Note: the PDK is modified. The flow below ran on ASAP7 with modified .lib files, in which the cells' delays, pin capacitances and power were randomly rescaled. The results are therefore not those of the original ASAP7. The other PDK files (.lef, .gds, wire RC) are unchanged.

<file path="config.mk">
export PLATFORM = asap7
export DESIGN_NAME = vga_stream_out
export DESIGN_NICKNAME = d
export VERILOG_FILES = /design/src/rtl/vga_stream_out.sv
export SDC_FILE = /design/constraint.sdc
export NUM_CORES = 1
export LEC_CHECK = 0
export BC_NLDM_LIB_FILES = /design/modified/asap7sc7p5t_AO_RVT_FF_nldm_211120.lib /design/modified/asap7sc7p5t_INVBUF_RVT_FF_nldm_220122.lib /design/modified/asap7sc7p5t_OA_RVT_FF_nldm_211120.lib /design/modified/asap7sc7p5t_SIMPLE_RVT_FF_nldm_211120.lib /design/modified/asap7sc7p5t_SEQ_RVT_FF_nldm_220123.lib
export BUFFER_PORTS_ARGS = -buffer_cell BUFx2_ASAP7_75t_R
export CAP_MARGIN = 20
export CORE_ASPECT_RATIO = 1.1
export CORE_MARGIN = 1.2
export CORE_UTILIZATION = 61
export CORNER = BC
export CTS_CLUSTER_SIZE = 28
export DETAILED_ROUTE_END_ITERATION = 10
export GPL_ROUTABILITY_DRIVEN = 0
export PLACE_DENSITY = 0.85
export SETUP_SLACK_MARGIN = 2.0
export SLEW_MARGIN = 30
export SYNTH_ARGS = -nofsm -noshare
export SYNTH_HDL_FRONTEND = slang
export SYNTH_SLANG_ARGS = --single-unit
</file>
<file path="constraint.sdc">
# times in ps, capacitances in fF
create_clock -name aclk -period 310 [get_ports aclk]
set_input_delay 46.5 -clock aclk [delete_from_list [all_inputs] [get_ports aclk]]
set_output_delay 46.5 -clock aclk [all_outputs]
set_load 1 [all_outputs]
</file>
<file path="src/rtl/vga_stream_out.sv">
// AXI4-Stream to VGA output stage: free-running raster counters, frame/line lock to
// tuser/tlast with automatic re-lock, registered sync/colour/de and error pulses.
module vga_stream_out #(
    parameter int unsigned          COLOR_W     = 4,
    parameter int unsigned          H_RES       = 640,
    parameter int unsigned          H_FP        = 16,
    parameter int unsigned          H_SYNC      = 96,
    parameter int unsigned          H_BP        = 48,
    parameter int unsigned          V_RES       = 480,
    parameter int unsigned          V_FP        = 10,
    parameter int unsigned          V_SYNC      = 2,
    parameter int unsigned          V_BP        = 33,
    parameter bit                   HSYNC_POL   = 1'b0,
    parameter bit                   VSYNC_POL   = 1'b0,
    parameter logic [3*COLOR_W-1:0] BLANK_COLOR = '0
) (
    input  logic                 aclk,
    input  logic                 aresetn,
    input  logic                 pix_tvalid,
    output logic                 pix_tready,
    input  logic [3*COLOR_W-1:0] pix_tdata,
    input  logic                 pix_tlast,
    input  logic                 pix_tuser,
    output logic                 hsync,
    output logic                 vsync,
    output logic [COLOR_W-1:0]   r,
    output logic [COLOR_W-1:0]   g,
    output logic [COLOR_W-1:0]   b,
    output logic                 de,
    output logic                 sof,
    output logic                 underflow,
    output logic                 sync_err
);

    localparam int unsigned H_TOT = H_RES + H_FP + H_SYNC + H_BP;
    localparam int unsigned V_TOT = V_RES + V_FP + V_SYNC + V_BP;
    localparam int unsigned HW    = (H_TOT > 1) ? $clog2(H_TOT) : 1;
    localparam int unsigned VW    = (V_TOT > 1) ? $clog2(V_TOT) : 1;

    localparam int unsigned H_SYNC_BEG = H_RES + H_FP;
    localparam int unsigned H_SYNC_END = H_RES + H_FP + H_SYNC;
    localparam int unsigned V_SYNC_BEG = V_RES + V_FP;
    localparam int unsigned V_SYNC_END = V_RES + V_FP + V_SYNC;

    typedef enum logic {
        StSearch,
        StLocked
    } state_t;

    logic [HW-1:0]        r_h_cnt;
    logic [VW-1:0]        r_v_cnt;
    state_t               r_state;
    state_t               w_state_d;

    logic                 r_hsync;
    logic                 r_vsync;
    logic                 r_de;
    logic [3*COLOR_W-1:0] r_rgb;
    logic                 r_sof;
    logic                 r_underflow;
    logic                 r_sync_err;

    logic [31:0]          w_h;
    logic [31:0]          w_v;
    logic                 w_h_wrap;
    logic                 w_v_wrap;
    logic                 w_active;
    logic                 w_origin;
    logic                 w_line_end;
    logic                 w_hs_region;
    logic                 w_vs_region;
    logic                 w_head_sof;
    logic                 w_flag_err;
    logic                 w_show;
    logic                 w_underflow;
    logic                 w_sync_err;
    logic                 w_sof;

    // Compare positions at 32 bits so the timing parameters need no resizing.
    assign w_h = 32'(r_h_cnt);
    assign w_v = 32'(r_v_cnt);

    assign w_h_wrap    = (w_h == H_TOT - 1);
    assign w_v_wrap    = (w_v == V_TOT - 1);
    assign w_active    = (w_h < H_RES) && (w_v < V_RES);
    assign w_origin    = (w_h == 0) && (w_v == 0);
    assign w_line_end  = (w_h == H_RES - 1);
    assign w_hs_region = (w_h >= H_SYNC_BEG) && (w_h < H_SYNC_END);
    assign w_vs_region = (w_v >= V_SYNC_BEG) && (w_v < V_SYNC_END);

    assign w_head_sof  = pix_tvalid && pix_tuser;
    assign w_flag_err  = (pix_tuser != w_origin) || (pix_tlast != w_line_end);

    always_ff @(posedge aclk or negedge aresetn) begin
        if (!aresetn) begin
            r_h_cnt <= '0;
            r_v_cnt <= '0;
        end else if (w_h_wrap) begin
            r_h_cnt <= '0;
            r_v_cnt <= w_v_wrap ? '0 : r_v_cnt + 1'b1;
        end else begin
            r_h_cnt <= r_h_cnt + 1'b1;
        end
    end

    always_ff @(posedge aclk or negedge aresetn) begin
        if (!aresetn) begin
            r_state <= StSearch;
        end else begin
            r_state <= w_state_d;
        end
    end

    always_comb begin
        w_state_d   = r_state;
        pix_tready  = 1'b0;
        w_show      = 1'b0;
        w_underflow = 1'b0;
        w_sync_err  = 1'b0;
        case (r_state)
            StSearch: begin
                // Drain anything that is not a frame start; hold a frame start for (0,0).
                pix_tready = !w_head_sof || w_origin;
                if (w_head_sof && w_origin) begin
                    w_show    = 1'b1;
                    w_state_d = StLocked;
                end
            end
            StLocked: begin
                pix_tready = w_active;
                if (w_active) begin
                    if (!pix_tvalid) begin
                        w_underflow = 1'b1;
                        w_state_d   = StSearch;
                    end else begin
                        w_show = 1'b1;
                        if (w_flag_err) begin
                            w_sync_err = 1'b1;
                            w_state_d  = StSearch;
                        end
                    end
                end
            end
            default: begin
                w_state_d = StSearch;
            end
        endcase
    end

    assign w_sof = w_show && w_origin && pix_tuser;

    always_ff @(posedge aclk or negedge aresetn) begin
        if (!aresetn) begin
            r_hsync     <= ~HSYNC_POL;
            r_vsync     <= ~VSYNC_POL;
            r_de        <= 1'b0;
            r_rgb       <= BLANK_COLOR;
            r_sof       <= 1'b0;
            r_underflow <= 1'b0;
            r_sync_err  <= 1'b0;
        end else begin
            r_hsync     <= w_hs_region ? HSYNC_POL : ~HSYNC_POL;
            r_vsync     <= w_vs_region ? VSYNC_POL : ~VSYNC_POL;
            r_de        <= w_active;
            r_rgb       <= w_show ? pix_tdata : BLANK_COLOR;
            r_sof       <= w_sof;
            r_underflow <= w_underflow;
            r_sync_err  <= w_sync_err;
        end
    end

    assign hsync     = r_hsync;
    assign vsync     = r_vsync;
    assign de        = r_de;
    assign r         = r_rgb[COLOR_W-1:0];
    assign g         = r_rgb[2*COLOR_W-1:COLOR_W];
    assign b         = r_rgb[3*COLOR_W-1:2*COLOR_W];
    assign sof       = r_sof;
    assign underflow = r_underflow;
    assign sync_err  = r_sync_err;

endmodule

</file>
<file path="asap7_excerpts/config.mk">
# Excerpt of asap7/config.mk
# A value set with ?= is a default, which the design's own settings replace.
export DONT_USE_CELLS          = *x1p*_ASAP7* *xp*_ASAP7*
export DONT_USE_CELLS          += SDF* ICG*
export PLACE_DENSITY ?= 0.60
export MIN_ROUTING_LAYER       ?= M2
export MIN_CLK_ROUTING_LAYER   ?= M4
export MAX_ROUTING_LAYER       ?= M7
</file>
<file path="asap7_excerpts/tech.lef">
# Excerpt of asap7/lef/asap7_tech_1x_201209.lef
LAYER M1
  TYPE ROUTING ;
  DIRECTION VERTICAL ;
  PITCH 0.036 ;
  WIDTH 0.018 ;
END M1
LAYER M2
  TYPE ROUTING ;
  DIRECTION HORIZONTAL ;
  WIDTH 0.018 ;
  PITCH 0.045 0.036 ;
END M2
LAYER M3
  TYPE ROUTING ;
  DIRECTION VERTICAL ;
  PITCH 0.036 ;
  WIDTH 0.018 ;
END M3
LAYER M4
  TYPE ROUTING ;
  DIRECTION HORIZONTAL ;
  PITCH 0.048 ;
  WIDTH 0.024 ;
END M4
LAYER M5
  TYPE ROUTING ;
  DIRECTION VERTICAL ;
  PITCH 0.048 ;
  WIDTH 0.024 ;
END M5
LAYER M6
  TYPE ROUTING ;
  DIRECTION HORIZONTAL ;
  PITCH 0.064 ;
  WIDTH 0.032 ;
END M6
LAYER M7
  TYPE ROUTING ;
  DIRECTION VERTICAL ;
  PITCH 0.064 ;
  WIDTH 0.032 ;
  TYPE ROUTING ;
  DIRECTION VERTICAL ;
END M7
# Excerpt of asap7/lef/asap7sc7p5t_28_R_1x_220121a.lef
SITE asap7sc7p5t
  CLASS CORE ;
  SIZE 0.054 BY 0.270 ;
END asap7sc7p5t
</file>
<file path="asap7_excerpts/setRC.tcl">
# Excerpt of asap7/setRC.tcl
# Resistance in kohm and capacitance in fF, per um of wire. Final timing uses extracted values instead.
set_layer_rc -layer M2 -resistance 4.62311E-02 -capacitance 1.84542E-01
set_layer_rc -layer M3 -resistance 3.63251E-02 -capacitance 1.53955E-01
set_layer_rc -layer M4 -resistance 2.03083E-02 -capacitance 1.89434E-01
set_layer_rc -layer M5 -resistance 1.93005E-02 -capacitance 1.71593E-01
set_layer_rc -layer M6 -resistance 1.18619E-02 -capacitance 1.76146E-01
set_layer_rc -layer M7 -resistance 1.25311E-02 -capacitance 1.47030E-01
set_wire_rc -signal -resistance 3.23151E-02 -capacitance 1.73323E-01
set_wire_rc -clock -resistance 5.13971E-02 -capacitance 1.44549E-01
</file>
<file path="asap7_excerpts/modified/cells.lib">
/* modified .lib: these are not the original PDK's values */
/* Excerpt of the modified library that the flow read. It holds, for a selection of cell families,
   the type with the most total area after synthesis of run 1. It also covers part of the worst
   setup path after synthesis of run 1. Some of that path's arcs have their delay table, with only
   the index points near the path's slews and loads. The other tables are samples, cut to their
   first index points. Units and nominal conditions, the same in each file, are given once. Other
   cells, attributes and tables are omitted. */
/* /design/modified/asap7sc7p5t_AO_RVT_FF_nldm_211120.lib (modified) */
library (asap7sc7p5t_AO_RVT_FF_nldm_211120) {
  delay_model : table_lookup;
  capacitive_load_unit (1,ff);
  leakage_power_unit : "1pW";
  time_unit : "1ps";
  voltage_unit : "1V";
  nom_voltage : 0.77;
  lu_table_template (delay_template_7x7_x1) {
    variable_1 : input_net_transition;
    variable_2 : total_output_net_capacitance;
  }
  cell (AO21x1_ASAP7_75t_R) {
    area : 0.08748;
    leakage_power () {
      value : 209.959;
    }
    pin (Y) {
      direction : output;
      function : "(A1 * A2) + (B)";
      timing () {
        related_pin : "A1";
        timing_sense : positive_unate;
        timing_type : combinational;
        cell_rise (delay_template_7x7_x1) {
          index_1 ("5, 10, 20");
          index_2 ("0.72, 1.44, 2.88");
          values ( \
            "11.6902, 13.8468, 17.7096", \
            "12.5226, 14.6827, 18.5404", \
            "13.9008, 16.1004, 19.9991" \
          );
        }
      }
    }
    pin (A1) {
      direction : input;
      capacitance : 0.440206;
    }
    pin (A2) {
      direction : input;
      capacitance : 0.450263;
    }
    pin (B) {
      direction : input;
      capacitance : 0.450469;
    }
  }
}
/* /design/modified/asap7sc7p5t_INVBUF_RVT_FF_nldm_220122.lib (modified) */
library (asap7sc7p5t_INVBUF_RVT_FF_nldm_211120) {
  lu_table_template (delay_template_7x7_x1) {
    variable_1 : input_net_transition;
    variable_2 : total_output_net_capacitance;
  }
  power_lut_template (power_template_7x7_x1) {
    variable_1 : input_transition_time;
    variable_2 : total_output_net_capacitance;
  }
  cell (BUFx2_ASAP7_75t_R) {
    area : 0.0729;
    leakage_power () {
      value : 155.692;
    }
    pin (Y) {
      direction : output;
      function : "A";
      timing () {
        related_pin : "A";
        timing_sense : positive_unate;
        timing_type : combinational;
        cell_rise (delay_template_7x7_x1) {
          index_1 ("5, 10, 20");
          index_2 ("1.44, 2.88");
          values ( \
            "8.72644, 10.2991", \
            "9.775, 11.3437", \
            "11.6332, 13.1921" \
          );
        }
      }
    }
    pin (A) {
      direction : input;
      capacitance : 0.582812;
    }
  }
  cell (INVx1_ASAP7_75t_R) {
    area : 0.04374;
    leakage_power () {
      value : 61.6446;
    }
    pin (Y) {
      direction : output;
      function : "!A";
      timing () {
        related_pin : "A";
        timing_sense : negative_unate;
        timing_type : combinational;
        cell_rise (delay_template_7x7_x1) {
          index_1 ("5, 10, 20");
          index_2 ("0.72, 1.44");
          values ( \
            "2.52255, 3.48171", \
            "3.2404, 4.29848", \
            "4.25631, 5.66175" \
          );
        }
      }
      internal_power () {
        related_pin : "A";
        rise_power (power_template_7x7_x1) {
          index_1 ("5, 10");
          index_2 ("0.72, 1.44");
          values ( \
            "0.160797, 0.165606", \
            "0.15482, 0.157715" \
          );
        }
      }
    }
    pin (A) {
      direction : input;
      capacitance : 0.581159;
    }
  }
}
/* /design/modified/asap7sc7p5t_OA_RVT_FF_nldm_211120.lib (modified) */
library (asap7sc7p5t_OA_RVT_FF_nldm_211120) {
  lu_table_template (delay_template_7x7_x1) {
    variable_1 : input_net_transition;
    variable_2 : total_output_net_capacitance;
  }
  cell (OA21x2_ASAP7_75t_R) {
    area : 0.10206;
    pin (Y) {
      direction : output;
      function : "(A1 * B) + (A2 * B)";
      timing () {
        related_pin : "A2";
        timing_sense : positive_unate;
        timing_type : combinational;
        cell_rise (delay_template_7x7_x1) {
          index_1 ("5, 10, 20");
          index_2 ("1.44, 2.88");
          values ( \
            "12.78, 14.9131", \
            "13.9378, 16.0705", \
            "16.2278, 18.355" \
          );
        }
      }
    }
    pin (A1) {
      direction : input;
      capacitance : 0.426666;
    }
    pin (A2) {
      direction : input;
      capacitance : 0.447458;
    }
    pin (B) {
      direction : input;
      capacitance : 0.439061;
    }
  }
  cell (OAI21x1_ASAP7_75t_R) {
    area : 0.11664;
    leakage_power () {
      value : 140.109;
    }
    pin (Y) {
      direction : output;
      function : "(!A1 * !A2) + (!B)";
    }
    pin (A1) {
      direction : input;
      capacitance : 0.855055;
    }
    pin (A2) {
      direction : input;
      capacitance : 0.744455;
    }
    pin (B) {
      direction : input;
      capacitance : 0.951434;
    }
  }
}
/* /design/modified/asap7sc7p5t_SIMPLE_RVT_FF_nldm_211120.lib (modified) */
library (asap7sc7p5t_SIMPLE_RVT_FF_nldm_250407) {
  lu_table_template (delay_template_7x7) {
    variable_1 : input_net_transition;
    variable_2 : total_output_net_capacitance;
  }
  power_lut_template (power_template_7x7) {
    variable_1 : input_transition_time;
    variable_2 : total_output_net_capacitance;
  }
  cell (AND2x4_ASAP7_75t_R) {
    area : 0.1458;
    cell_leakage_power : 498.998;
    leakage_power () {
      value : 498.998;
    }
    pin (Y) {
      direction : output;
      function : "(A * B)";
      internal_power () {
        related_pin : "B";
        rise_power (power_template_7x7) {
          index_1 ("5, 10, 20");
          index_2 ("2.88, 5.76");
          values ( \
            "1.71935, 1.77737", \
            "1.69396, 1.74947", \
            "1.6645, 1.7028" \
          );
        }
      }
    }
    pin (A) {
      direction : input;
      capacitance : 0.970329;
    }
    pin (B) {
      direction : input;
      capacitance : 0.935078;
    }
  }
  cell (AND4x1_ASAP7_75t_R) {
    area : 0.10206;
    pin (Y) {
      direction : output;
      function : "(A * B * C * D)";
      timing () {
        related_pin : "D";
        timing_sense : positive_unate;
        timing_type : combinational;
        cell_rise (delay_template_7x7) {
          index_1 ("20, 40");
          index_2 ("0.72, 1.44");
          values ( \
            "19.2375, 21.6312", \
            "20.4295, 22.8824" \
          );
        }
      }
    }
    pin (A) {
      direction : input;
      capacitance : 0.565527;
    }
    pin (B) {
      direction : input;
      capacitance : 0.527919;
    }
    pin (C) {
      direction : input;
      capacitance : 0.526415;
    }
    pin (D) {
      direction : input;
      capacitance : 0.541848;
    }
  }
  cell (AND4x2_ASAP7_75t_R) {
    area : 0.11664;
    pin (Y) {
      direction : output;
      function : "(A * B * C * D)";
      timing () {
        related_pin : "A";
        timing_sense : positive_unate;
        timing_type : combinational;
        cell_rise (delay_template_7x7) {
          index_1 ("5, 10");
          index_2 ("1.44, 2.88");
          values ( \
            "19.789, 22.5082", \
            "20.7653, 23.4814" \
          );
        }
      }
    }
    pin (A) {
      direction : input;
      capacitance : 0.564889;
    }
    pin (B) {
      direction : input;
      capacitance : 0.527732;
    }
    pin (C) {
      direction : input;
      capacitance : 0.525776;
    }
    pin (D) {
      direction : input;
      capacitance : 0.541024;
    }
  }
  cell (AND5x1_ASAP7_75t_R) {
    area : 0.11664;
    pin (Y) {
      direction : output;
      function : "(A * B * C * D * E)";
      timing () {
        related_pin : "E";
        timing_sense : positive_unate;
        timing_type : combinational;
        cell_rise (delay_template_7x7) {
          index_1 ("5, 10, 20");
          index_2 ("5.76, 11.52, 23.04");
          values ( \
            "35.904, 49.1118, 74.4044", \
            "36.4347, 49.6413, 74.9399", \
            "37.2747, 50.4807, 75.7836" \
          );
        }
      }
    }
    pin (A) {
      direction : input;
      capacitance : 0.486572;
    }
    pin (B) {
      direction : input;
      capacitance : 0.448094;
    }
    pin (C) {
      direction : input;
      capacitance : 0.446878;
    }
    pin (D) {
      direction : input;
      capacitance : 0.446601;
    }
    pin (E) {
      direction : input;
      capacitance : 0.481948;
    }
  }
  cell (NAND2x1_ASAP7_75t_R) {
    area : 0.08748;
    cell_leakage_power : 123.409;
    leakage_power () {
      value : 123.409;
    }
    pin (Y) {
      direction : output;
      function : "(!A) + (!B)";
      timing () {
        related_pin : "A";
        timing_sense : negative_unate;
        timing_type : combinational;
        cell_rise (delay_template_7x7) {
          index_1 ("5, 10, 20");
          index_2 ("0.72, 1.44");
          values ( \
            "7.28964, 9.17177", \
            "8.83034, 10.7237", \
            "11.5566, 13.8094" \
          );
        }
      }
    }
    pin (A) {
      direction : input;
      capacitance : 1.0574;
    }
    pin (B) {
      direction : input;
      capacitance : 1.05894;
    }
  }
  cell (NOR2x1_ASAP7_75t_R) {
    area : 0.08748;
    cell_leakage_power : 64.6808;
    leakage_power () {
      value : 64.6808;
    }
    pin (Y) {
      direction : output;
      function : "(!A * !B)";
      timing () {
        related_pin : "A";
        timing_sense : negative_unate;
        timing_type : combinational;
        cell_rise (delay_template_7x7) {
          index_1 ("5, 10");
          index_2 ("0.72, 1.44");
          values ( \
            "5.4229, 6.93272", \
            "6.39697, 7.95498" \
          );
        }
      }
    }
    pin (A) {
      direction : input;
      capacitance : 0.827974;
    }
    pin (B) {
      direction : input;
      capacitance : 0.839184;
    }
  }
  cell (OR2x2_ASAP7_75t_R) {
    area : 0.08748;
    pin (Y) {
      direction : output;
      function : "(A) + (B)";
      timing () {
        related_pin : "B";
        timing_sense : positive_unate;
        timing_type : combinational;
        cell_rise (delay_template_7x7) {
          index_1 ("5, 10, 20");
          index_2 ("1.44, 2.88, 5.76");
          values ( \
            "9.87194, 11.5875, 14.61", \
            "10.9814, 12.6937, 15.7199", \
            "13.0081, 14.7184, 17.7462" \
          );
        }
      }
    }
    pin (A) {
      direction : input;
      capacitance : 0.453554;
    }
    pin (B) {
      direction : input;
      capacitance : 0.451913;
    }
  }
  cell (OR3x1_ASAP7_75t_R) {
    area : 0.08748;
    cell_leakage_power : 151.438;
    leakage_power () {
      value : 151.438;
    }
    pin (Y) {
      direction : output;
      function : "(A) + (B) + (C)";
    }
    pin (A) {
      direction : input;
      capacitance : 0.516419;
    }
    pin (B) {
      direction : input;
      capacitance : 0.484418;
    }
    pin (C) {
      direction : input;
      capacitance : 0.510552;
    }
  }
  cell (TIEHIx1_ASAP7_75t_R) {
    area : 0.04374;
    cell_leakage_power : 2.22265;
    leakage_power () {
      value : 2.22265;
    }
    pin (H) {
      direction : output;
      function : "1";
    }
  }
  cell (XOR2x2_ASAP7_75t_R) {
    area : 0.16038;
    cell_leakage_power : 247.62;
    leakage_power () {
      value : 247.62;
    }
    pin (Y) {
      direction : output;
      function : "(A * !B) + (!A * B)";
      timing () {
        related_pin : "A";
        timing_sense : non_unate;
        timing_type : combinational;
        cell_rise (delay_template_7x7) {
          index_1 ("5, 10, 20");
          index_2 ("1.44, 2.88, 5.76");
          values ( \
            "20.8891, 23.227, 27.2067", \
            "22.216, 24.5576, 28.5365", \
            "24.5237, 26.8672, 30.8486" \
          );
        }
      }
    }
    pin (A) {
      direction : input;
      capacitance : 0.707036;
    }
    pin (B) {
      direction : input;
      capacitance : 0.768035;
    }
  }
}
/* /design/modified/asap7sc7p5t_SEQ_RVT_FF_nldm_220123.lib (modified) */
library (asap7sc7p5t_SEQ_RVT_FF_nldm_220123) {
  lu_table_template (delay_template_7x7) {
    variable_1 : input_net_transition;
    variable_2 : total_output_net_capacitance;
  }
  power_lut_template (passive_power_template_7x1) {
    variable_1 : input_transition_time;
  }
  cell (DFFASRHQNx1_ASAP7_75t_R) {
    area : 0.37908;
    leakage_power () {
      value : 501.465;
    }
    pin (QN) {
      direction : output;
      function : "IQN";
      timing () {
        related_pin : "CLK";
        timing_sense : non_unate;
        timing_type : rising_edge;
        cell_rise (delay_template_7x7) {
          index_1 ("5, 10");
          index_2 ("2.88, 5.76, 11.52");
          values ( \
            "33.8029, 40.8679, 52.8859", \
            "34.9184, 41.9819, 54.0269" \
          );
        }
      }
    }
    pin (CLK) {
      direction : input;
      capacitance : 0.362269;
      internal_power () {
        when : "(!D * !RESETN * !SETN * !QN)";
        rise_power (passive_power_template_7x1) {
          index_1 ("5, 10, 20");
          values ( \
            "0.464955, 0.458227, 0.451711" \
          );
        }
      }
    }
    pin (D) {
      direction : input;
      capacitance : 0.448869;
    }
    pin (RESETN) {
      direction : input;
      capacitance : 0.578094;
    }
    pin (SETN) {
      direction : input;
      capacitance : 0.838411;
    }
    ff (IQN,IQNN) {
      clear : "!SETN";
      clocked_on : "CLK";
      next_state : "!D";
      preset : "!RESETN";
    }
  }
}
</file>
The following results are with the modified .lib, not the original.
==> Word-level counts from Yosys, hierarchy flattened <==
Index checks and enable logic that the tools add are counted.
{ "word_totals": {"reg_bits": 39, "inputBits": 17, "output_inout_bits": 19, "word_cells": 58} }
{ "classes": {"addsub": 2, "n_lt_le_gt_ge": 6, "n_eq_ne": 5, "n_mux": 21, "bitwise_logic": 1, "n_reduce_logical": 13} }
{ "ops": {"columns": ["operator", "n"], "rows": [
  ["32-bit zero test", 2],
  ["10-bit equality test, second input constant", 3],
  ["10-bit by 1-bit adder with 10-bit output, second input constant", 2],
  ["10-bit less-than comparator, second input constant", 2],
  ["10-bit by 9-bit less-than comparator with 1-bit output, second input constant", 2],
  ["10-bit 2-to-1 mux", 2],
  ["1-bit 2-to-1 mux", 15],
  ["12-bit 2-to-1 mux", 1],
  ["10-bit greater-or-equal comparator, second input constant", 1],
  ["10-bit by 9-bit greater-or-equal comparator with 1-bit output, second input constant", 1],
  ["1-bit logical AND", 8],
  ["1-bit one-hot mux with 2 select lines", 3],
  ["1-bit logical OR", 2],
  ["1-bit != test", 2],
  ["1-bit zero test", 1],
  ["1-bit inverter", 1]
]} }

==> Longest topological paths before layout <==
Gate-level depths: netlist of run 1.
{ "logic_depth": {"ltp_word": 8, "mapped_depth": 8, "depth_no_buf": 5} }

==> Worst setup path after synthesis of run 1 <==
OpenSTA, ideal clock, no wires.
{ "synth_path": {"path_type": "register to output", "from": "reg r_v_cnt[9]", "to": "out pix_tready", "t_arrival_ps": 124.3, "required_ps": 263.5, "setup_slack_ps": 139.2, "path_stages_with_launch": 6, "path_buffers": 0, "path_cell_list": "DFFASRHQNx1 AND4x1 AND5x1 AND4x2 OA21x2 OR2x2"} }
{ "synth_between": {"elab_chain_cells": 4, "word_cells_on_any_way": 6, "classes_between": "1 x order compare; 1 x mux; 4 x reduce/logical"} }
{ "synth_rtl": {"columns": ["item", "line", "source"], "rows": [
  ["start, declared", "51", "logic [VW-1:0] r_v_cnt;"],
  ["start signal, assigned", "100", "r_v_cnt <= w_v_wrap ? '0 : r_v_cnt + 1'b1;"],
  ["branches (longest 3 deep; another with 10-bit by 9-bit less-than comparator with 1-bit output)", null, null],
  ["1-bit one-hot mux with 2 select lines (*)", "120", "case (r_state)"],
  ["end, declared", "20", "output logic pix_tready,"]
]} }
Mark *: on every way between the ends.

==> Worst setup path after layout of run 1 <==
{ "layout_path": {"from": "reg r_v_cnt[0]", "to": "out pix_tready"} }
Same word-level chain as after synthesis.

==> Use of the excerpt's cells after synthesis of run 1 <==
{ "synth_cells_by_type": {"columns": ["lib_cell", "n", "total_area_um2"], "rows": [
  ["DFFASRHQNx1", 39, 14.784],
  ["AND2x4", 10, 1.458],
  ["INVx1", 25, 1.094],
  ["XOR2x2", 6, 0.962],
  ["OR3x1", 10, 0.875],
  ["OAI21x1", 7, 0.816],
  ["AND4x1", 6, 0.612],
  ["NOR2x1", 7, 0.612],
  ["NAND2x1", 6, 0.525],
  ["OA21x2", 5, 0.510],
  ["AO21x1", 5, 0.437],
  ["OR2x2", 5, 0.437],
  ["BUFx2", 4, 0.292],
  ["AND5x1", 2, 0.233],
  ["AND4x2", 1, 0.117],
  ["TIEHIx1", 1, 0.044],
  ["types not in the excerpt (15)", 36, 4.345],
  ["total", 175, 28.154]
]} }

==> Cell delays on the worst setup path before layout of run 1 <==
OpenSTA, ideal clock, no wires.
{ "synth_path_start": {"path_type": "register to output", "launch_clk_at_ps": 0.0} }
{ "synth_path_arcs": {"columns": ["lib_cell", "pins", "edge_in_out", "input_transition_ps", "fanout", "output_load_fF", "arc_delay_ps"], "rows": [
  ["DFFASRHQNx1", "CLK to QN", "rise to rise", 0.0, 7, 4.99, 37.9],
  ["AND4x1", "D to Y", "rise to rise", 28.8, 1, 0.48, 19.0],
  ["AND5x1", "E to Y", "rise to rise", 7.7, 1, 0.56, 24.3],
  ["AND4x2", "A to Y", "rise to rise", 9.7, 3, 1.72, 21.2],
  ["OA21x2", "A2 to Y", "rise to rise", 10.6, 1, 0.45, 12.6],
  ["OR2x2", "B to Y", "rise to rise", 5.0, 1, 1.00, 9.3]
]} }
{ "synth_path_end": {"t_arrival_ps": 124.3, "required_ps": 263.5, "setup_slack_ps": 139.2} }

The following results are with the modified .lib, not the original.
==> flow_summary_export.csv, run 1 <==
group,metric,value,unit
status,outcome,"finished clean",
placement,place_area,33.2,um2
floorplan,num_rows,25,
sta,hold_violations,0,
global_route,grt_usage,6.94,%
placement,port_buffers,35,
floorplan,ioPinCount,36,
cts,cts_max_level,2,
power_and_ir_drop,leakage,36.2,nW
worst_setup_path,r2r-start,"r_h_cnt[7]",
worst_setup_path,worstPathArrival,162,ps
detailed_routing,dr_total_vias,1755,
placement,dp_worst_setup_slack,128,ps
worst_setup_path,ff2ff_path_depth,5,
layout,fin_util,77.9,%
global_route,grt_pass1_vias,1619,
sta,grt_setup_unrepaired,"false",
sta,worstMarginPinSlew,70.1,ps
worst_setup_path,cp-start-kind,"flop",
logic_synthesis,synth_xor_area_share,6.27,%
global_route,grt_pass1_wl,743,um
logic_synthesis,synth.distinct_cells,31,
cts,clock_path_buffers,2,
detailed_routing,via_per_inst,5.87,
cts,path_clk_slew,15,ps
logic_synthesis,synth_compound_area_share,9.79,%
run,max-cap-violations,0,
power_and_ir_drop,vdd_drop_max,1910,uV
sta,min_period_over_period,67.3,%
sta,setup_ws,101,ps
logic_synthesis,yosysWarnings,1,
worst_setup_path,path_class,"flop to primary output",
global_route,grt_max_degree,40,
cts,clkLatencyLatePin,25,ps
logic_synthesis,ys_seq_area_share,52.5,%
cts,cts.hold.buffers_added,0,
worst_setup_path,end_kind,"primary output",
worst_setup_path,worstPathRequired,264,ps
detailed_routing,drtIter0Drc,98,
floorplan,die_h,9.53,um
cts,post-cts-setup-buffer-count,0,
logic_synthesis,syn-cell-area,28.2,um2
logic_synthesis,syn_inst,175,
detailed_routing,wl,447,um
hold_path,hold_path.class,"primary input to flop",
cts,clock-sinks,39,
logic_synthesis,synth_comb_area_leader,"simple AND/OR/NAND/NOR gates",
hold_path,holdPathStages,2,
sta,slew_viol_final,0,
layout,drive_gt1_share,34.1,%
sta,max_freq,4790,MHz
layout,diodes,0,
logic_synthesis,synth-simple-area-share,25.2,%
detailed_routing,firstDrtPassIters,4,
detailed_routing,ant_nets,0,
sta,fin_tns_setup,0,ps
layout,layout.nets,265,
logic_synthesis,synth-adder-area-share,0,%
cts,cts_buffers,5,
detailed_routing,drc,0,
layout,stdcell_area,33.8,um2
logic_synthesis,ys.flop_type,"DFFASRHQNx1",
sta,setup_viol,0,
cts,ctsResizeCount,0,
sta,relSlewSlack,78.1,%
floorplan,core-area,43.4,um2
worst_setup_path,worst-path-max-fanout,8,
floorplan,dieArea,84.6,um2
detailed_routing,wl_per_cell,1.49,um
sta,finalClockSkew,2.74,ps
power_and_ir_drop,power_density,8200,nW/um2
cts,cts-root-buf,"BUFx2",
cts,cts_tree,"built",
logic_synthesis,avgSynthCellArea,0.161,um2
hold_path,min-delay-start,"pix_tvalid",
floorplan,die_x,8.88,um
floorplan,start_util,64.9,%
placement,dp_hpwl,350,um
sta,min_period,209,ps
logic_synthesis,synth_seq_cells,39,
layout,syn_to_final_growth,20.0,%
worst_setup_path,crit_path_start,"r_v_cnt[0]",
global_route,grt-ovfl-total,0,
logic_synthesis,synthArstFlopShare,100,%
[logic make-up after synthesis]
group | Yosys count
flip-flops | 39
AND/OR/NAND/NOR | 67
AO/OA/AOI/OAI | 25
buffers and inverters | 32
other | 1
XOR/XNOR | 11
[layout by cell type (no fill, tap or decap), drive strengths merged, types with 2 or more instances in the layout]
| cell | n |
|---|---|
| BUF | 41 |
| DFFASRHQN | 39 |
| TIEHI | 39 |
| INV | 27 |
| AND2 | 16 |
| OR3 | 10 |
| NOR2 | 7 |
| OAI21 | 7 |
| AND4 | 7 |
| NAND2 | 6 |
| XOR2 | 6 |
| AO21 | 5 |
| OR5 | 5 |
| OR2 | 5 |
| OA21 | 5 |
| XNOR2 | 5 |
| AND3 | 4 |
| AOI21 | 3 |
| AND5 | 3 |
| OR4 | 3 |
| OA211 | 2 |
[state kept, by name (all words and copies together), names as in the netlist]
signal     cells
sof            1
r_rgb         12
r_state        1
underflow      1
vsync          1
r_h_cnt       10
de             1
r_v_cnt       10
sync_err       1
hsync          1
[metal layers]
| layer | routed length (um) | track usage [%] |
|---|---|---|
| M7 | 0 | 0 |
| M2 | 163 | 15.8 |
| M3 | 220 | 13.2 |
| M4 | 42 | 2.64 |
| M6 | 0 | 0 |
| M5 | 21 | 2.56 |
[final timing paths]
check / endpoint / slack (ps)
max: pix_tready / 101
min: underflow / 30
max reg2reg: r_rgb[6] / 141
min reg2reg: r_h_cnt[0] / 33
max in group asynchronous: vsync / 249
min in group asynchronous: r_h_cnt[7] / 30
[final cells by class]
cell class              count  area (um2)
multi-input cells         103        11.6
fillers                   215        9.59
repair buffers             35        2.55
inverters                  25        1.09
flip-flops and latches     39        14.8
clock buffers               6       0.481
clock inverters             2      0.0875
well taps                  50        1.46
tie cells                  39        1.71
[critical path: stages, from the launching register on]
cell and delay, ps:
DFFASRHQNx1 41, AND4x1 20, AND5x1 25, AND4x2 22, OA21x2 13, OR2x2 9, BUFx2 8
[synth_stat cells, types with 2 or more instances]
cell | n | area [um2]
AND5x1 | 2 | 0.233
INVx1 | 25 | 1.09
OAI21x1 | 7 | 0.816
XOR2x2 | 6 | 0.962
AND4x1 | 6 | 0.612
OR5x1 | 5 | 0.583
AND2x4 | 10 | 1.46
BUFx2 | 4 | 0.292
OA21x2 | 5 | 0.510
AO21x1 | 5 | 0.437
DFFASRHQNx1 | 39 | 14.8
BUFx3 | 2 | 0.175
NAND2x1 | 6 | 0.525
NOR2x1 | 7 | 0.612
OA211x2 | 2 | 0.233
OR4x1 | 2 | 0.204
AOI21x1 | 3 | 0.350
AND2x2 | 6 | 0.525
OR2x2 | 5 | 0.437
XNOR2x2 | 5 | 0.802
OR3x1 | 10 | 0.875
AND3x1 | 4 | 0.350
[power breakdown]
part | switching, mW | internal [mW]
clock network | 0.0474 | 0.0416
registers | 0.000618 | 0.162
logic | 0.0119 | 0.0142
total | 0.0598 | 0.217
[metrics by stage]
| stage | power, mW | instances | hold WS [ps] |
|---|---|---|---|
| finish | 0.277 | 299 | 29.7 |
| global route | 0.285 | 299 | 27.8 |
| CTS | 0.278 | 299 | 29.5 |
| detailed placement | 0.192 | 291 | 34.0 |
| global placement | 0.192 | 291 | 33.8 |
| floorplan | 0.181 | 213 | 27.7 |
Note: power is estimated with default switching activity, not from simulation.
==> inputs of run 2 (changes only) <==
--- a/config.mk
+++ b/config.mk
@@ -5,17 +5,18 @@
 export SDC_FILE = /design/constraint.sdc
 export NUM_CORES = 1
 export LEC_CHECK = 0
+export ABC_AREA = 1
 export BC_NLDM_LIB_FILES = /design/modified/asap7sc7p5t_AO_RVT_FF_nldm_211120.lib /design/modified/asap7sc7p5t_INVBUF_RVT_FF_nldm_220122.lib /design/modified/asap7sc7p5t_OA_RVT_FF_nldm_211120.lib /design/modified/asap7sc7p5t_SIMPLE_RVT_FF_nldm_211120.lib /design/modified/asap7sc7p5t_SEQ_RVT_FF_nldm_220123.lib
 export BUFFER_PORTS_ARGS = -buffer_cell BUFx2_ASAP7_75t_R
 export CAP_MARGIN = 20
 export CORE_ASPECT_RATIO = 1.1
 export CORE_MARGIN = 1.2
-export CORE_UTILIZATION = 61
+export CORE_UTILIZATION = 58
 export CORNER = BC
 export CTS_CLUSTER_SIZE = 28
 export DETAILED_ROUTE_END_ITERATION = 10
 export GPL_ROUTABILITY_DRIVEN = 0
-export PLACE_DENSITY = 0.85
+export PLACE_DENSITY = 0.81
 export SETUP_SLACK_MARGIN = 2.0
 export SLEW_MARGIN = 30
 export SYNTH_ARGS = -nofsm -noshare
==> constraint.sdc (replaced) <==
# times in ps, capacitances in fF
create_clock -name aclk -period 220 [get_ports aclk]
set_input_delay 33 -clock aclk [delete_from_list [all_inputs] [get_ports aclk]]
set_output_delay 33 -clock aclk [all_outputs]
set_load 1 [all_outputs]
The following results are with the modified .lib, not the original.
==> run 2 against run 1 <==
  * Synthesized cell count increased by 44%
  * Worst setup slack got worse by 58 ps
  * Wire length grew 11%
  * Largest power group unchanged
==> flow_summary_export.csv, run 2 <==
group,metric,value,unit
status,outcome,"finished clean",
power_and_ir_drop,p_int,0.367,mW
power_and_ir_drop,leakage,38.2,nW
sta,fin_tns_setup,0,ps
logic_synthesis,ys_seq_area_share,43.5,%
global_route,grt_usage,6.47,%
layout,syn_to_final_growth,19.3,%
global_route,grt-ovfl-total,0,
power_and_ir_drop,power_density,11500,nW/um2
worst_setup_path,path_class,"flop to primary output",
floorplan,start_util,60.0,%
sta,finalClockSkew,2.14,ps
cts,clock_path_buffers,2,
cts,cts_max_level,2,
layout,stdcell_area,40.5,um2
sta,max_freq,5660,MHz
worst_setup_path,r2r-start,"r_h_cnt[0]",
placement,dp_hpwl,406,um
hold_path,hold_path.class,"primary input to flop",
logic_synthesis,synth_common_cells,"INVx1, DFFASRHQNx1, NOR2x1, NAND2x1, NOR2x2",
layout,layout_common_cells,"INVx1, BUFx2, DFFASRHQNx1, TIEHIx1, NOR2x1",
detailed_routing,wl,497,um
layout,layout.nets,347,
worst_setup_path,regToRegSetupSlack,57,ps
run,max-cap-violations,0,
logic_synthesis,yosys-top-cells-area,"DFFASRHQNx1, NOR2x1, INVx1",
worst_setup_path,crit_top_cell,"AO21x1",
power_and_ir_drop,p_sw,0.0993,mW
worst_setup_path,ff2ff_path_depth,7,
layout,largest_register_ffs,12,
cts,path_clk_slew,15,ps
sta,worstMarginPinSlew,113,ps
floorplan,die_h,10.4,um
logic_synthesis,synth.distinct_cells,26,
sta,slew_viol_final,0,
layout,top_regs,"r_rgb x12, r_h_cnt x10, r_v_cnt x10",
placement,dp_cells,381,
layout,final_common_cell,"INVx1",
detailed_routing,dr_total_vias,2068,
logic_synthesis,ys.flop_type,"DFFASRHQNx1",
worst_setup_path,worstPathRequired,187,ps
detailed_routing,wl_per_cell,1.28,um
logic_synthesis,syn_inst,252,
logic_synthesis,synth_seq_cells,39,
placement,port_buffers,35,
hold_path,min-delay-start,"pix_tdata[3]",
layout,drive_gt1_share,28.4,%
sta,min_period,177,ps
detailed_routing,ant_nets,0,
power_and_ir_drop,switching_share,21.3,%
power_and_ir_drop,vdd_drop_max,3150,uV
detailed_routing,drtIter0Drc,30,
sta,min_period_over_period,80.4,%
worst_setup_path,cp_cell_sequence,"INVx1 > NOR2x1 > NAND2x1 > NOR3x1 > AO21x1 > AO21x1 > BUFx2",
sta,setup_ws,43.2,ps
power_and_ir_drop,report.power.total,0.466,mW
cts,clock-sinks,39,
global_route,grt_pass1_wl,865,um
sta,setup_viol,0,
cts,post-cts-setup-buffer-count,0,
worst_setup_path,slowest_delay,41,ps
detailed_routing,firstDrtPassIters,4,
detailed_routing,drc,0,
global_route,grt_max_degree,40,
power_and_ir_drop,p_clk_share,40.5,%
global_route,grt_pass1_vias,2019,
worst_setup_path,cp.buffers_inverters,2,
floorplan,ioPinCount,36,
worst_setup_path,worst-path-max-fanout,5,
sta,grt_setup_unrepaired,"false",
hold_path,hold_end,"r_rgb[3]",
floorplan,core-area,56.7,um2
logic_synthesis,avgSynthCellArea,0.135,um2
cts,cts-root-buf,"BUFx2",
logic_synthesis,synth_most_common_cell,"INVx1",
logic_synthesis,yosysWarnings,1,
worst_setup_path,path_delay_family,"flip-flops",
cts,ctsResizeCount,0,
cts,cts.hold.buffers_added,0,
sta,hold_violations,0,
layout,top_register,"r_rgb",
cts,cts_tree,"built",
layout,final_cells,389,
layout,diodes,0,
logic_synthesis,synthArstFlopShare,100,%
sta,relSlewSlack,64.6,%
power_and_ir_drop,p_seq_share,50.0,%
logic_synthesis,synth_top_area_cell,"DFFASRHQNx1",
logic_synthesis,synth_top_area_share,43.5,%
floorplan,dieArea,101,um2
power_and_ir_drop,combPwrFrac,9.6,%
hold_path,holdPathStages,3,
placement,dp_worst_setup_slack,62.4,ps
layout,fillers,326,
detailed_routing,via_per_inst,5.32,
worst_setup_path,end_kind,"primary output",
worst_setup_path,rr_endpoint,"r_v_cnt[5]",
placement,place_area,39.7,um2
cts,clkLatencyLatePin,25,ps
worst_setup_path,worstPathArrival,144,ps
sta,whs,12.9,ps
layout,fin_util,71.6,%
logic_synthesis,syn-cell-area,34.0,um2
worst_setup_path,cp-start-kind,"flop",
floorplan,num_rows,29,
floorplan,die_x,9.70,um
worst_setup_path,critPathSlowestCell,"DFFASRHQNx1",
cts,cts_buffers,5,
## run 2: cell count changes after synthesis, moves of 6 or more
cell	previous run	this run
OR3x1	10	0
OAI21x1	7	15
INVx1	25	63
NOR2x2	0	16
AND4x1	6	0
AND2x4	10	0
NAND2x1	6	24
NOR2x1	7	33
INVx2	0	8
## run 2: how the worst max path moves through the flow
| stage | to | depth (start not counted) | startpoint | slack, ps |
|---|---|---|---|---|
| global placement | r_v_cnt[4] | 7 | r_h_cnt[0] | 64 |
| global route | pix_tready | 7 | r_h_cnt[9] | 37 |
| finish | pix_tready | 7 | r_h_cnt[9] | 43 |
| detailed placement | r_v_cnt[8] | 7 | r_h_cnt[0] | 62 |
| floorplan | pix_tready | 6 | r_h_cnt[9] | 85 |
| CTS | pix_tready | 7 | r_h_cnt[9] | 42 |
## run 2: logic make-up after synthesis
kind of cell           Yosys count  share of synthesized area, %
AO/OA/AOI/OAI                   29                          9.61
buffers and inverters           75                          10.9
AND/OR/NAND/NOR                 98                          31.2
other                            1                         0.129
flip-flops                      39                          43.5
XOR/XNOR                        10                          4.72
## run 2: worst register-to-register path, delay by kind of cell (launching register included)
| family | cells | stage delay, ps |
|---|---|---|
| AO/OA/AOI/OAI | 1 | 8 |
| buffers and inverters | 1 | 4 |
| flip-flops | 1 | 36 |
| AND/OR/NAND/NOR | 5 | 110 |
## run 2: routing by layer
layer,vias up,GRT usage [%],wire length (um)
M1,845,-,-
M2,1109,13.1,176
M3,87,13.8,259
M4,27,2.19,38
M5,0,2.30,22
M6,0,0,0
M7,-,0,0
## run 2: final cells by class
cell class	instances	area, um2	area share (%)
Tie cell	39	1.71	4.21
Timing Repair Buffer	36	2.76	6.80
Clock buffer	8	0.831	2.05
Multi-Input combinational cell	137	15.5	38.2
Tap cell	58	1.69	4.17
Sequential cell	39	14.8	36.5
Inverter	72	3.31	8.16
## run 2: power groups by stage
stage	sequential (mW)	clock [mW]	combinational, mW
after global routing	0.233	0.197	0.0475
after CTS	0.233	0.190	0.0447
after detailed placement	0.239	0	0.0446
after floorplan	0.239	0	0.0243
final	0.233	0.189	0.0445
after global placement	0.239	0	0.0427
==> inputs of run 3 (changes only) <==
==> constraint.sdc (replaced) <==
# times in ps, capacitances in fF
create_clock -name aclk -period 170 [get_ports aclk]
set_input_delay 25.5 -clock aclk [delete_from_list [all_inputs] [get_ports aclk]]
set_output_delay 25.5 -clock aclk [all_outputs]
set_load 1 [all_outputs]
The following results are with the modified .lib, not the original.
==> run 3 against run 2 <==
  * Wire length decreased by 3.0%
  * Critical path depth stayed put
  * Sequential share of layout area down 0.85 points
  * Non-clock buffer count increased by 10
  * Total power increased by 29%
  * Clock power up 28%
==> flow_summary_export.csv, run 3 (synthesis gave the netlist of run 2 again) <==
group,metric,value,unit
sta,worstMarginPinSlew,69.7,ps
global_route,grt-ovfl-total,0,
global_route,grt_usage,6.15,%
detailed_routing,drc,0,
power_and_ir_drop,power_density,14400,nW/um2
detailed_routing,wl_per_cell,1.21,um
power_and_ir_drop,vdd_drop_max,3700,uV
worst_setup_path,cp-start-kind,"flop",
status,outcome,"finished clean",
sta,fin_tns_setup,0,ps
global_route,grt_pass1_wl,824,um
worst_setup_path,r2r-start,"r_v_cnt[7]",
detailed_routing,firstDrtPassIters,2,
layout,fillers,305,
detailed_routing,drtIter0Drc,23,
worst_setup_path,worstPathRequired,145,ps
power_and_ir_drop,p_clk_share,40.3,%
worst_setup_path,end_kind,"primary output",
power_and_ir_drop,p_sw,0.125,mW
cts,clock_path_buffers,2,
layout,top_regs,"r_rgb x12, r_h_cnt x10, r_v_cnt x10",
global_route,grt_pass1_vias,1950,
layout,layout_common_cells,"INVx1, BUFx2, DFFASRHQNx1, TIEHIx1, NOR2x1",
power_and_ir_drop,leakage,40.9,nW
floorplan,num_rows,29,
floorplan,start_util,60.0,%
power_and_ir_drop,p_int,0.474,mW
cts,clock-sinks,39,
worst_setup_path,crit_path_start,"r_v_cnt[7]",
detailed_routing,ant_nets,0,
layout,drive_gt1_share,31.7,%
sta,hold_violations,0,
worst_setup_path,worst-path-max-fanout,3,
sta,slew_viol_final,0,
global_route,grt_max_degree,40,
sta,grt_setup_unrepaired,"false",
hold_path,min-delay-start,"pix_tdata[0]",
floorplan,dieArea,101,um2
layout,final_common_cell,"INVx1",
power_and_ir_drop,combPwrFrac,9.4,%
floorplan,die_x,9.70,um
detailed_routing,via_per_inst,5.29,
sta,max_freq,6230,MHz
layout,diodes,0,
layout,layout.nets,357,
floorplan,ioPinCount,36,
layout,syn_to_final_growth,22.1,%
cts,cts_buffers,5,
layout,largest_register_ffs,12,
layout,stdcell_area,41.5,um2
hold_path,hold_path.class,"primary input to flop",
sta,relSlewSlack,78.2,%
run,max-cap-violations,0,
cts,cts_tree,"built",
sta,finalClockSkew,2.32,ps
sta,min_period,161,ps
power_and_ir_drop,p_seq_share,50.3,%
sta,setup_viol,0,
cts,cts_max_level,2,
placement,port_buffers,35,
layout,top_register,"r_rgb",
sta,min_period_over_period,94.4,%
detailed_routing,dr_total_vias,2111,
placement,dp_hpwl,378,um
placement,dp_cells,382,
floorplan,core-area,56.7,um2
cts,cts-root-buf,"BUFx2",
detailed_routing,wl,482,um
floorplan,die_h,10.4,um
worst_setup_path,path_class,"flop to primary output",
layout,final_cells,399,
placement,place_area,39.7,um2
worst_setup_path,worstPathArrival,135,ps
cts,path_clk_slew,15,ps
power_and_ir_drop,switching_share,20.9,%
cts,clkLatencyLatePin,25,ps
-- run 3: changes by cell type in the layout (fill, tap and decap cells not counted) --
cell	before	now
BUFx3	0	10
INVx1	63	61
INVx2	8	10
BUFx10	1	0
BUFx6f	0	1
NAND2x1	24	23
NAND2x2	2	3
NOR2x1	33	32
NOR2x2	16	17
-- run 3: path summary, 6_finish.rpt --
kind	cells past startpoint	end	slack, ps
worst max-delay path	7	pix_tready	9
worst min-delay path	3	r_rgb[0]	5
worst max register to register	9	r_rgb[10]	25
worst min register to register	0	r_h_cnt[0]	24
max in group asynchronous	1	hsync	129
min in group asynchronous	1	r_v_cnt[0]	11
-- run 3: through the flow --
step                hold WS (ps)  power, mW  util [%]  setup WS [ps]
CTS                         4.98      0.602      71.6           2.69
detailed placement          24.1      0.366      70.1           30.7
global route                3.57      0.616      73.3           1.29
floorplan                   6.67      0.340         -           42.4
finish                      5.20      0.599      73.3           9.48
global placement            23.7      0.365      70.1           31.6
-- run 3: area by class of cell --
cell class | instances | area, um2 | area share, %
multi-input combinational | 137 | 15.6 | 37.5
sequential | 39 | 14.8 | 35.6
timing repair buffer | 46 | 3.57 | 8.61
inverter | 72 | 3.34 | 8.04
tie | 39 | 1.71 | 4.11
tap | 58 | 1.69 | 4.07
clock buffer | 8 | 0.831 | 2.00
-- run 3: layer usage --
metal / wire [um] / share of wire (%) / track usage [%]
M3: 238 / 49 / 12.1
M7: 0 / 0 / 0
M2: 188 / 39 / 13.5
M6: 0 / 0 / 0
M4: 29 / 6.0 / 1.88
M5: 26 / 5.4 / 2.55
-- run 3: critical path: stages (launching register included) --
cell         delay [ps]
DFFASRHQNx1          35
INVx1                 6
NOR2x1                8
NAND2x2              11
NOR3x1                9
AO21x1               15
AO21x1               14
BUFx2                10
-- run 3: timing repair --
action | 4_1_cts | 5_1_grt
hold buffers | 0 | 0
setup buffers | 0 | 9
resized for setup | 0 | 4
endpoints found under the setup margin | 0 | 1
-- run 3: power by group through the flow --
stage               Combinational (mW)  Sequential (mW)  Clock, mW
global placement                0.0561            0.309          0
CTS                             0.0566            0.302      0.243
detailed placement              0.0565            0.309          0
floorplan                       0.0314            0.309          0
global route                    0.0604            0.301      0.255
finish                          0.0563            0.301      0.241
